### src/rtl/disp_sched_pkg.sv
// Shared types and defaults for the two-requester display scheduler.
package disp_sched_pkg;

    localparam int unsigned DEF_TICK_DIV   = 5000;
    localparam int unsigned DEF_HOLD_TICKS = 500;
    localparam int unsigned VAL_W          = 16;
    localparam int unsigned PT_W           = 4;

    typedef enum logic [1:0] {
        IDLE = 2'd0,
        LOAD = 2'd1,
        HOLD = 2'd2
    } state_t;

    // Round-robin pick: a lone request wins, a tie goes to the non-owner.
    function automatic logic pick_winner(input logic [1:0] req, input logic owner);
        logic w;
        if (req == 2'b11) begin
            w = ~owner;
        end else begin
            w = req[1];
        end
        return w;
    endfunction

endpackage

### src/rtl/disp_tick_gen.sv
// Free-running divider: one-cycle tick every TICK_DIV clk5 cycles.
module disp_tick_gen
    import disp_sched_pkg::*;
#(
    parameter int unsigned TICK_DIV = DEF_TICK_DIV
) (
    input  logic clk5,
    input  logic reset,
    output logic tick
);

    localparam int unsigned CNT_W = (TICK_DIV > 1) ? $clog2(TICK_DIV) : 1;
    localparam logic [CNT_W-1:0] CNT_LAST = CNT_W'(TICK_DIV - 1);
    localparam logic [CNT_W-1:0] CNT_PRE  = CNT_W'(TICK_DIV - 2);

    logic [CNT_W-1:0] r_cnt;
    logic             r_tick;

    // Count 0..TICK_DIV-1; tick is registered so it is high exactly while r_cnt is at its last value.
    always_ff @(posedge clk5) begin
        if (reset) begin
            r_cnt  <= '0;
            r_tick <= 1'b0;
        end else begin
            r_cnt  <= (r_cnt == CNT_LAST) ? '0 : r_cnt + CNT_W'(1);
            r_tick <= (r_cnt == CNT_PRE);
        end
    end

    assign tick = r_tick;

endmodule

### src/rtl/disp_scheduler.sv
// Two-requester display arbiter: grant, load one value, hold it for a number of ticks.
// Optional feature macro: DISP_SCHED_IDLE_PATTERN_EN (show IDLE_VAL whenever the display goes idle).
module disp_scheduler
    import disp_sched_pkg::*;
#(
    parameter int unsigned      TICK_DIV   = DEF_TICK_DIV,
    parameter int unsigned      HOLD_TICKS = DEF_HOLD_TICKS,
    parameter logic [VAL_W-1:0] IDLE_VAL   = 16'h0000
) (
    input  logic             clk5,
    input  logic             reset,
    input  logic [1:0]       req,
    input  logic [VAL_W-1:0] val0,
    input  logic [VAL_W-1:0] val1,
    input  logic [PT_W-1:0]  pt0,
    input  logic [PT_W-1:0]  pt1,
    output logic [1:0]       ack,
    output logic [VAL_W-1:0] dispVal,
    output logic [PT_W-1:0]  point,
    output logic             busy,
    output logic             owner
);

    localparam int unsigned      HOLD_W    = $clog2(HOLD_TICKS + 1);
    localparam logic [HOLD_W-1:0] HOLD_MAX  = HOLD_W'(HOLD_TICKS);
    localparam logic [HOLD_W-1:0] HOLD_LAST = HOLD_W'(HOLD_TICKS - 1);

`ifdef DISP_SCHED_IDLE_PATTERN_EN
    localparam bit IDLE_PAT_EN = 1'b1;
`else
    localparam bit IDLE_PAT_EN = 1'b0;
`endif

    state_t            r_state;
    logic              r_winner;
    logic [HOLD_W-1:0] r_hold_cnt;
    logic              r_idle_new;
    logic [1:0]        r_ack;
    logic [VAL_W-1:0]  r_disp;
    logic [PT_W-1:0]   r_point;
    logic              r_busy;
    logic              r_owner;

    logic w_tick;
    logic w_winner;
    logic w_hold_done;

    disp_tick_gen #(
        .TICK_DIV (TICK_DIV)
    ) u_tick_gen (
        .clk5  (clk5),
        .reset (reset),
        .tick  (w_tick)
    );

    assign w_winner = pick_winner(req, r_owner);

    // Hold ends on the tick that brings the count to HOLD_TICKS (or if it is already there).
    assign w_hold_done = (r_hold_cnt == HOLD_MAX) ||
                         (w_tick && (r_hold_cnt == HOLD_LAST));

    // Scheduler FSM with all outputs registered alongside the state.
    always_ff @(posedge clk5) begin
        if (reset) begin
            r_state    <= IDLE;
            r_winner   <= 1'b0;
            r_hold_cnt <= '0;
            r_idle_new <= 1'b0;
            r_ack      <= 2'b00;
            r_disp     <= '0;
            r_point    <= '0;
            r_busy     <= 1'b0;
            r_owner    <= 1'b1;
        end else begin
            r_ack <= 2'b00;
            case (r_state)
                IDLE: begin
                    r_idle_new <= 1'b0;
                    if (req != 2'b00) begin
                        r_winner <= w_winner;
                        r_state  <= LOAD;
                        r_busy   <= 1'b1;
                    end else if (IDLE_PAT_EN && r_idle_new) begin
                        r_disp  <= IDLE_VAL;
                        r_point <= '0;
                    end
                end
                LOAD: begin
                    r_disp     <= r_winner ? val1 : val0;
                    r_point    <= r_winner ? pt1 : pt0;
                    r_ack      <= r_winner ? 2'b10 : 2'b01;
                    r_owner    <= r_winner;
                    // A tick landing on the LOAD cycle already counts toward the hold.
                    r_hold_cnt <= w_tick ? HOLD_W'(1) : '0;
                    r_state    <= HOLD;
                end
                HOLD: begin
                    if (w_tick && (r_hold_cnt != HOLD_MAX)) begin
                        r_hold_cnt <= r_hold_cnt + HOLD_W'(1);
                    end
                    if (w_hold_done) begin
                        r_state    <= IDLE;
                        r_busy     <= 1'b0;
                        r_idle_new <= 1'b1;
                    end
                end
                default: begin
                    r_state <= IDLE;
                    r_busy  <= 1'b0;
                end
            endcase
        end
    end

    assign ack     = r_ack;
    assign dispVal = r_disp;
    assign point   = r_point;
    assign busy    = r_busy;
    assign owner   = r_owner;

endmodule

### config.mk
export PLATFORM = asap7
export DESIGN_NAME = disp_scheduler
export DESIGN_NICKNAME = d
export VERILOG_FILES = /design/src/rtl/disp_sched_pkg.sv /design/src/rtl/disp_tick_gen.sv /design/src/rtl/disp_scheduler.sv
export SDC_FILE = /design/constraint.sdc
export NUM_CORES = 1
export LEC_CHECK = 0
export ABC_AREA = 1
export CELL_PAD_IN_SITES_DETAIL_PLACEMENT = 2
export CELL_PAD_IN_SITES_GLOBAL_PLACEMENT = 2
export CORE_ASPECT_RATIO = 1.75
export CORE_UTILIZATION = 42
export CORNER = TC
export CTS_CLUSTER_SIZE = 28
export DETAILED_ROUTE_END_ITERATION = 6
export DONT_BUFFER_PORTS = 1
export PLACE_DENSITY = 0.87
export SLEW_MARGIN = 25
export SYNTH_ARGS = -nofsm -noshare
export SYNTH_HDL_FRONTEND = slang
export SYNTH_SLANG_ARGS = --single-unit
### constraint.sdc
# times in ps, capacitances in fF
create_clock -name clk5 -period 360 [get_ports clk5]
set_input_delay 54 -clock clk5 [delete_from_list [all_inputs] [get_ports clk5]]
set_output_delay 54 -clock clk5 [all_outputs]
set_load 1 [all_outputs]
==> metrics, run 1 <==
status completed; largest cells by area after synthesis DFFHQNx1, NOR2x1, AO221x1; via/cell ratio 6.04; DR iter-0 viols 49; Initial Util 43.1%; peak supply drop 1.88 mV; Max clock buf depth 2; hold slack final 6.32 ps; largest area contributor in the netlist DFFHQNx1; Worst Skew 4.42 ps; crit path cell chain INVx1, NOR2x1, AND3x1, AO221x1, BUFx2; Crit Path Class reg2reg; clk sinks 50; period utilisation layout 78.1%; share of cells above drive strength 1 24.8%; slew margin rel. 57.1%; slowest cell on the critical path AND3x1; min-delay worst type in2reg; crit path time final 281 ps; global route overflow 0; Fin. Hold Viols 0; # DRC 0; mapped cell area 35.4 um^2; GPL Wtd Cong 0.524; Die W 8.94 um; synthesized instance count 280; Antenna diodes 0; port buffer count 0; vias post-DR 2481; core footprint 82.1 um^2; global-route usage over all layers 8.25%; PwrDens 7880 nW/um^2; maxcap violations 0; slowest cell delay on critical path 87 ps; Worst Path Max Fanout 22; Required @ worst endpoint 410 ps; total CTS buffers 5; number of global-route vias before repair 2542; Synth cell types 24; fillers 564; Die Y 14.1 um; Synth Register Bits 50; CTS tree done; post-synth top area share 41.2%; leak pwr 32.9 nW; fmax 3560 MHz; Critical Path End Type register; commonest non-fill, non-tap cells in the layout INVx1, DFFHQNx1, NOR2x1, BUFx2, NAND2x1; worst slew pin tran 137 ps; nets 366; Worst-path clk slew 30 ps; final wirelength 886 um; # IOs 68; Syn Nets 324; register area 14.6 um^2; Clk Tree Root Cell BUFx4; YS warnings 1; Crit path arrival time 331 ps; largest net degree at the start of global routing 23; routed wire length per instance 2.16 um; total die area 126 um^2; RSZ-0062 raised after global routing false; Cell Rows 44; Multi-input gate area 17.9 um^2; Crit path buffers/inverters 2; final setup TNS 0 ps; startpoint types register; CP delay by family, top simple AND/OR/NAND/NOR gates; Detail Route Antenna Nets 0; final setup fails 0; share of the yosys chip area belonging to registers 41.2%; Syn-to-layout area delta 17.1%; TritonRoute pass-1 iters 4; mean post-synth cell area 0.126 um^2; first-pass GRT wire length 1280 um; Worst-Skew Late Latency 60 ps; most common cell after layout, fill and taps aside INVx1; placed wire-length estimate 541 um; Post-CTS Setup Bufs 0; H-Tree Depth 2; max-slew violations 0
[worst register-to-register path: cells and delay by family (launching register included)]
family	cells	stage delay, ps
simple gates	2	114
flops	1	76
buf+inv	2	38
compound gates	1	44
[path summary, 6_finish.rpt]
| path | slack (ps) | cells past startpoint | from | endpoint |
|---|---|---|---|---|
| worst min register to register | 68 | 1 | u_tick_gen.r_cnt[8] | u_tick_gen.r_cnt[8] |
| worst min-delay path | 6 | 1 | val1[2] | dispVal[2] |
| worst max register to register | 79 | 5 | r_state[1] | dispVal[14] |
| worst max-delay path | 79 | 5 | r_state[1] | dispVal[14] |
[routing by layer]
layer  up-vias  wire (um)  global-route usage (%)
M4          34         53                    2.16
M6           0          0                       0
M1         985          -                       -
M5           0         37                    3.59
M2        1347        290                    14.6
M7           -          0                       0
M3         115        504                    19.3
[Yosys cell counts]
cell and number:
OR3x1 3, INVx4 1, AND3x1 9, DFFHQNx1 50
AND5x1 1, INVx1 51, XNOR2x2 1, OA21x2 6
AOI21x1 13, NOR2x1 47, NAND3x2 1, BUFx2 7
NAND3x1 4, OAI21x1 11, NAND2x1 22, AO21x1 9
AO221x1 20, NOR3x1 1, AND2x2 8, NOR2x2 5
XOR2x2 2, OR2x2 4, AND4x1 2, INVx2 2
[state kept, by name (all words and copies together) (netlist names)]
register	count
u_tick_gen.r_cnt	13
busy	1
r_hold_cnt	9
r_winner	1
point	4
dispVal	16
ack	2
owner	1
u_tick_gen.tick	1
r_state	2
[kinds of logic (layout without fill, tap and decap cells)]
logic type / Yosys count / in the layout / synth area share, %
and+or+nand+nor: 107 / 107 / 29.0
buffers and inverters: 61 / 104 / 8.32
AOI/OAI and AO/OA: 59 / 59 / 20.1
DFF: 50 / 50 / 41.2
xor gates and xnor gates: 3 / 3 / 1.36
[final cells by class]
| class | instances | share of cell area [%] |
|---|---|---|
| clock inverters | 2 | 0.457 |
| clock buffers | 6 | 1.72 |
| flip-flops and latches | 50 | 35.2 |
| inverters | 54 | 5.88 |
| repair buffers | 42 | 7.42 |
| multi-input cells | 169 | 43.1 |
| well taps | 88 | 6.19 |
[metrics by stage]
step / setup slack [ps] / util, % / area [um^2] / instances / power, mW
6_report: 78.7 / 50.5 / 41.4 / 411 / 0.327
5_1_grt: 62.7 / 50.5 / 41.4 / 411 / 0.336
4_1_cts: 83.0 / 49.4 / 40.6 / 399 / 0.325
3_5_place_dp: 96.7 / 45.7 / 37.5 / 362 / 0.227
3_3_place_gp: 101 / 45.7 / 37.5 / 362 / 0.226
2_1_floorplan: 120 / - / 35.4 / 280 / 0.223
[timing repair]
item,in CTS,in global routing
hold buffers,29,12
resized for setup,0,0
hold endpoints to repair,28,12
[where the power goes]
group	leakage [nW]	internal, mW	switching, mW	total, mW
sequential	11.1	0.177	0.00773	0.185
clock	1.13	0.0401	0.0564	0.0965
combinational	20.7	0.0190	0.0266	0.0456
Note: power is estimated with default switching activity, not from simulation.
==> run 2: changes to the inputs <==
CORE_UTILIZATION = 35   (was 42)
PLACE_DENSITY = 0.78   (was 0.87)
clock period = 230 ps   (was 360 ps; I/O delays follow)
==> metrics, run 2 (synthesis gave the netlist of run 1 again) <==
depth of the most critical reg-to-reg path 9 (was 5); commonest non-fill, non-tap cells in the layout BUFx2, INVx1, DFFHQNx1, NOR2x1, BUFx3 (was INVx1, DFFHQNx1, NOR2x1, BUFx2, NAND2x1); clk sinks 50 (unchanged); via/cell ratio 5.84 (was 6.04); # DRC 0 (unchanged); share of cells above drive strength 1 38.3% (was 24.8%); global route overflow 0 (unchanged); final setup fails 0 (unchanged); crit path launch r_hold_cnt[0] (was r_state[1]); Cell Rows 48 (was 44); Setup WS post-layout 2.44 ps (was 78.7 ps); most common cell after layout, fill and taps aside BUFx2 (was INVx1); maxcap violations 0 (unchanged); critical path endpoint busy (was dispVal[14]); global-route usage over all layers 8.83% (was 8.25%); r2r endpoint busy (was dispVal[14]); total CTS buffers 5 (unchanged); vias post-DR 2801 (was 2481); min-delay worst type in2reg (unchanged); largest net degree at the start of global routing 23 (unchanged); first-pass GRT wire length 1580 um (was 1280 um); Clk Tree Root Cell BUFx4 (unchanged); startpoint types register (unchanged); Syn-to-layout area delta 36.2% (was 17.1%); RR Startpoint r_hold_cnt[0] (was r_state[1]); Critical Path End Type register (unchanged); Antenna diodes 0 (unchanged); GPL Wtd Cong 0.541 (was 0.524); nets 427 (was 366); Post-Place Setup Slack 0.531 ps (was 96.7 ps); Crit path arrival time 276 ps (was 331 ps); final wirelength 1020 um (was 886 um); Detail Route Antenna Nets 0 (unchanged); status completed (unchanged); Worst Path Max Fanout 3 (was 22); Crit Path Class reg2reg (unchanged); fillers 669 (was 564); total die area 147 um^2 (was 126 um^2); Power, Total 0.610 mW (was 0.327 mW); RSZ-0062 raised after global routing true (was false); final setup TNS 0 ps (unchanged); r2r setup slk 2 ps (was 79 ps); hold slack final 2.44 ps (was 6.32 ps); TritonRoute pass-1 iters 4 (unchanged); max reg flops 16 (unchanged); Die W 9.60 um (was 8.94 um); Fin. Hold Viols 0 (unchanged); Initial Util 36.1% (was 43.1%); CTS tree done (unchanged); number of global-route vias before repair 3009 (was 2542); Inst Count DP 402 (was 362); Final Util 49.2% (was 50.5%); period utilisation layout 98.9% (was 78.1%); final instance area 48.2 um^2 (was 41.4 um^2); routed wire length per instance 2.12 um (was 2.16 um); crit path time final 228 ps (was 281 ps); DR iter-0 viols 50 (was 49); # IOs 68 (unchanged); Worst Skew 5.95 ps (was 4.42 ps); Die Y 15.3 um (was 14.1 um); peak supply drop 4.74 mV (was 1.88 mV); PwrDens 12600 nW/um^2 (was 7880 nW/um^2); Worst-Skew Late Latency 62 ps (was 60 ps); Required @ worst endpoint 279 ps (was 410 ps); worst slew pin tran 61.2 ps (was 137 ps); Max clock buf depth 2 (unchanged); fmax 4390 MHz (was 3560 MHz); leak pwr 44.3 nW (was 32.9 nW); placed wire-length estimate 597 um (was 541 um); Worst-path clk slew 31 ps (was 30 ps); core footprint 98.0 um^2 (was 82.1 um^2); placed instance area 40.9 um^2 (was 37.5 um^2); Cell Count, Final, Fillers Out 480 (was 411); max-slew violations 0 (unchanged); slew margin rel. 80.9% (was 57.1%); H-Tree Depth 2 (unchanged); port buffer count 0 (unchanged)
[run 2: power by group]
part	total (mW)	internal, mW	switching (mW)
Combinational	0.0978	0.0478	0.0499
Sequential	0.287	0.277	0.0108
Clock	0.224	0.129	0.0953
Total	0.610	0.454	0.156
[run 2: area by class of cell]
cell class,instances,area [um^2],share of cell area [%]
multi-input combinational,169,18.1,37.6
sequential,50,14.6,30.3
timing repair buffer,103,8.49,17.6
tap,96,2.80,5.81
inverter,54,2.51,5.20
clock buffer,7,1.39,2.87
clock inverter,1,0.321,0.665
[run 2: critical path, stage by stage (launching register included)]
cell,delay (ps)
DFFHQNx1,67
NAND2x1,25
NOR2x1,13
INVx1,14
OAI21x1,14
BUFx3,25
BUFx6f,19
OAI21x1,13
OAI21x1,12
AOI21x1,13
[run 2: how the worst min path moves through the flow]
stage / end / slack [ps] / cells past startpoint / start
finish: busy / 2 / 3 / req[0]
global route: busy / 3 / 4 / req[1]
CTS: busy / 0.1 / 4 / req[1]
detailed placement: r_hold_cnt[2] / 31 / 1 / reset
global placement: r_hold_cnt[2] / 31 / 1 / reset
floorplan: point[0] / 46 / 1 / pt0[0]
[run 2: what timing repair did]
| action | CTS | global route |
|---|---|---|
| setup endpoints to repair | 4 | 30 |
| endpoints found under the hold margin | 31 | 0 |
| pin swaps | 0 | 19 |
| hold buffers | 64 | 0 |
| setup buffers | 0 | 6 |
| gates resized for setup | 1 | 11 |
| cloned | 0 | 0 |
[run 2: layer usage]
layer  up-vias  track usage (%)  wire length, um
M2        1519             15.8              335
M7           -                0                0
M6           0                0                0
M5           0             2.58               31
M1        1107                -                -
M4          31             1.75               64
M3         144             21.8              586
==> run 3: changes to the inputs <==
CORE_ASPECT_RATIO = default   (was 1.75)
CORE_UTILIZATION = 36   (was 35)
PLACE_DENSITY = 0.86   (was 0.78)
SYNTH_HIERARCHICAL = 1   (was default)
SYNTH_MINIMUM_KEEP_SIZE = 0   (was default)
==> metrics, run 3 <==
final wirelength 1310 um (was 1020 um); clk sinks 50 (unchanged); status complete, but fails checks (was completed); max reg flops 16 (unchanged); largest area contributor in the netlist DFFHQNx1 (unchanged); port buffer count 0 (unchanged); via/cell ratio 6.28 (was 5.84); Worst-Skew Late Latency 62 ps (about the same); maxcap violations 0 (unchanged); Syn Nets 344 (was 324); RR Startpoint r_hold_cnt[0] (unchanged); fillers 652 (was 669); Detail Route Antenna Nets 0 (unchanged); Syn-to-layout area delta 32.9% (was 36.2%); Fin. Hold Viols 9 (was 0); commonest non-fill, non-tap cells in the layout BUFx2, INVx1, NOR2x1, DFFHQNx1, BUFx3 (was BUFx2, INVx1, DFFHQNx1, NOR2x1, BUFx3); Synth cell types 24 (unchanged); worst slew pin tran 61.4 ps (was 61.2 ps); TritonRoute pass-1 iters 4 (unchanged); post-synth top area share 38.4% (was 41.2%); placed instance area 41.5 um^2 (was 40.9 um^2); Post-synth top cells INVx1, DFFHQNx1, NOR2x1, NAND2x1, AO221x1 (unchanged); slew margin rel. 80.8% (was 80.9%); placed wire-length estimate 609 um (was 597 um); period utilisation layout 105% (was 98.9%); nets 464 (was 427); final setup TNS -56.9 ps (was 0 ps); Worst-path clk slew 51 ps (was 31 ps); mapped cell area 38.0 um^2 (was 35.4 um^2); first-pass GRT wire length 1750 um (was 1580 um); max-slew violations 0 (unchanged); Inst Count DP 387 (was 402); final setup fails 9 (was 0); global route overflow 0 (unchanged); YS warnings 33 (was 1); Initial Util 37.2% (was 36.1%); Setup WS post-layout -12.2 ps (was 2.44 ps); share of cells above drive strength 1 40.4% (was 38.3%); hold path startpoint reset (was req[0]); Max clock buf depth 2 (unchanged); total die area 150 um^2 (was 147 um^2); total CTS buffers 5 (unchanged); routed wire length per instance 2.64 um (was 2.12 um); most common cell after layout, fill and taps aside BUFx2 (unchanged); startpoint types register (unchanged); mean post-synth cell area 0.127 um^2 (was 0.126 um^2); PwrDens 11400 nW/um^2 (was 12600 nW/um^2); CTS tree done (unchanged); largest cells by area after synthesis DFFHQNx1, NOR2x1, AO221x1 (unchanged); Antenna diodes 0 (unchanged); DR iter-0 viols 77 (was 50); crit path time final 242 ps (was 228 ps); hold_buf cts 84 (was 64); Synth Flop Type DFFHQNx1 (unchanged); Clk Tree Root Cell BUFx2 (was BUFx4); Cell Count, Final, Fillers Out 495 (was 480); GPL Wtd Cong 0.487 (was 0.541); # IOs 68 (unchanged); core footprint 102 um^2 (was 98.0 um^2); RSZ-0062 raised after global routing true (unchanged); share of the yosys chip area belonging to registers 38.4% (was 41.2%); Worst Path Max Fanout 7 (was 3); Synth Register Bits 50 (unchanged); Cell Rows 37 (was 48); Die W 12.3 um (was 9.60 um); fmax 4130 MHz (was 4390 MHz); vias post-DR 3107 (was 2801); largest net degree at the start of global routing 23 (unchanged); peak supply drop 3.50 mV (was 4.74 mV); number of global-route vias before repair 3133 (was 3009); Die Y 12.3 um (was 15.3 um); synthesized instance count 300 (was 280); # DRC 0 (unchanged); hold slack final -45.0 ps (was 2.44 ps); global-route usage over all layers 9.33% (was 8.83%); min-delay worst type in2reg (unchanged); Worst Skew 8.22 ps (was 5.95 ps); H-Tree Depth 2 (unchanged); Crit path arrival time 298 ps (was 276 ps); top-count cell post-synth INVx1 (unchanged); r2r setup slk -12 ps (was 2 ps); Power, Total 0.576 mW (was 0.610 mW); Critical Path End Type register (unchanged); failing checks negative hold slack, negative setup slack; Crit Path Class reg2reg (unchanged); leak pwr 45.6 nW (was 44.3 nW); Required @ worst endpoint 286 ps (was 279 ps); crit path launch r_hold_cnt[0] (unchanged); asr flop ratio synth 0% (unchanged); final instance area 50.4 um^2 (was 48.2 um^2)
-- run 3: cells by family (layout without fill, tap and decap cells) --
kind of cell    Yosys count  in the layout  synth area share [%]
compound gates           59             59                  18.9
simple gates            113            113                  29.8
flops                    50             50                  38.4
buf+inv                  69            190                  9.03
xor+xnor                  9              9                  3.80
-- run 3: power breakdown --
part	internal [mW]	leakage (nW)	switching [mW]
combinational	0.0531	32.9	0.0552
sequential	0.277	11.2	0.0123
clock	0.0865	1.49	0.0926
total	0.416	45.6	0.160
-- run 3: worst paths after layout --
kind / end / cells past startpoint
max: r_hold_cnt[6] / 8
min: r_hold_cnt[8] / 1
max reg2reg: r_hold_cnt[6] / 8
min reg2reg: r_hold_cnt[5] / 2
-- run 3: timing repair --
| action | 4_1_cts | 5_1_grt |
|---|---|---|
| setup buffers | 0 | 13 |
| endpoints found under the setup margin | 6 | 32 |
| resized for setup | 0 | 11 |
| cloned | 0 | 3 |
| pin swaps | 4 | 6 |
| endpoints found under the hold margin | 35 | 10 |
-- run 3: per-layer routing --
metal	wire, um	GRT usage, %	up-vias	share of wire [%]
M1	-	-	1188	-
M2	469	19.1	1700	36
M3	698	20.9	188	53
M4	101	2.63	31	7.7
M5	39	2.23	0	3.0
M6	0	0	0	0
M7	0	0	-	0
-- run 3: area by class of cell --
cell class              instances  area (um^2)  share of cell area, %
inverters                      61         2.76                   5.46
repair buffers                121         9.71                   19.3
well taps                      74         2.16                   4.28
multi-input cells             181         20.1                   39.8
clock buffers                   7         1.01                   1.99
flip-flops and latches         50         14.6                   29.0
clock inverters                 1        0.102                  0.202
-- run 3: through the flow --
| step | setup slack, ps | utilization, % |
|---|---|---|
| finish | -12.2 | 49.5 |
| global route | -19.2 | 49.5 |
| CTS | -7.07 | 47.8 |
| detailed placement | -2.73 | 40.7 |
| global placement | 2.95 | 40.7 |
| floorplan | -0.339 | - |
-- run 3: worst max-delay path, cell delays in order, from the launching register on --
cell	delay (ps)
DFFHQNx2	84
NAND2x2	23
NOR2x2	14
NAND2x1	18
OAI21x1	22
NOR2x2	30
INVx2	11
OA21x2	22
NOR2x2	9
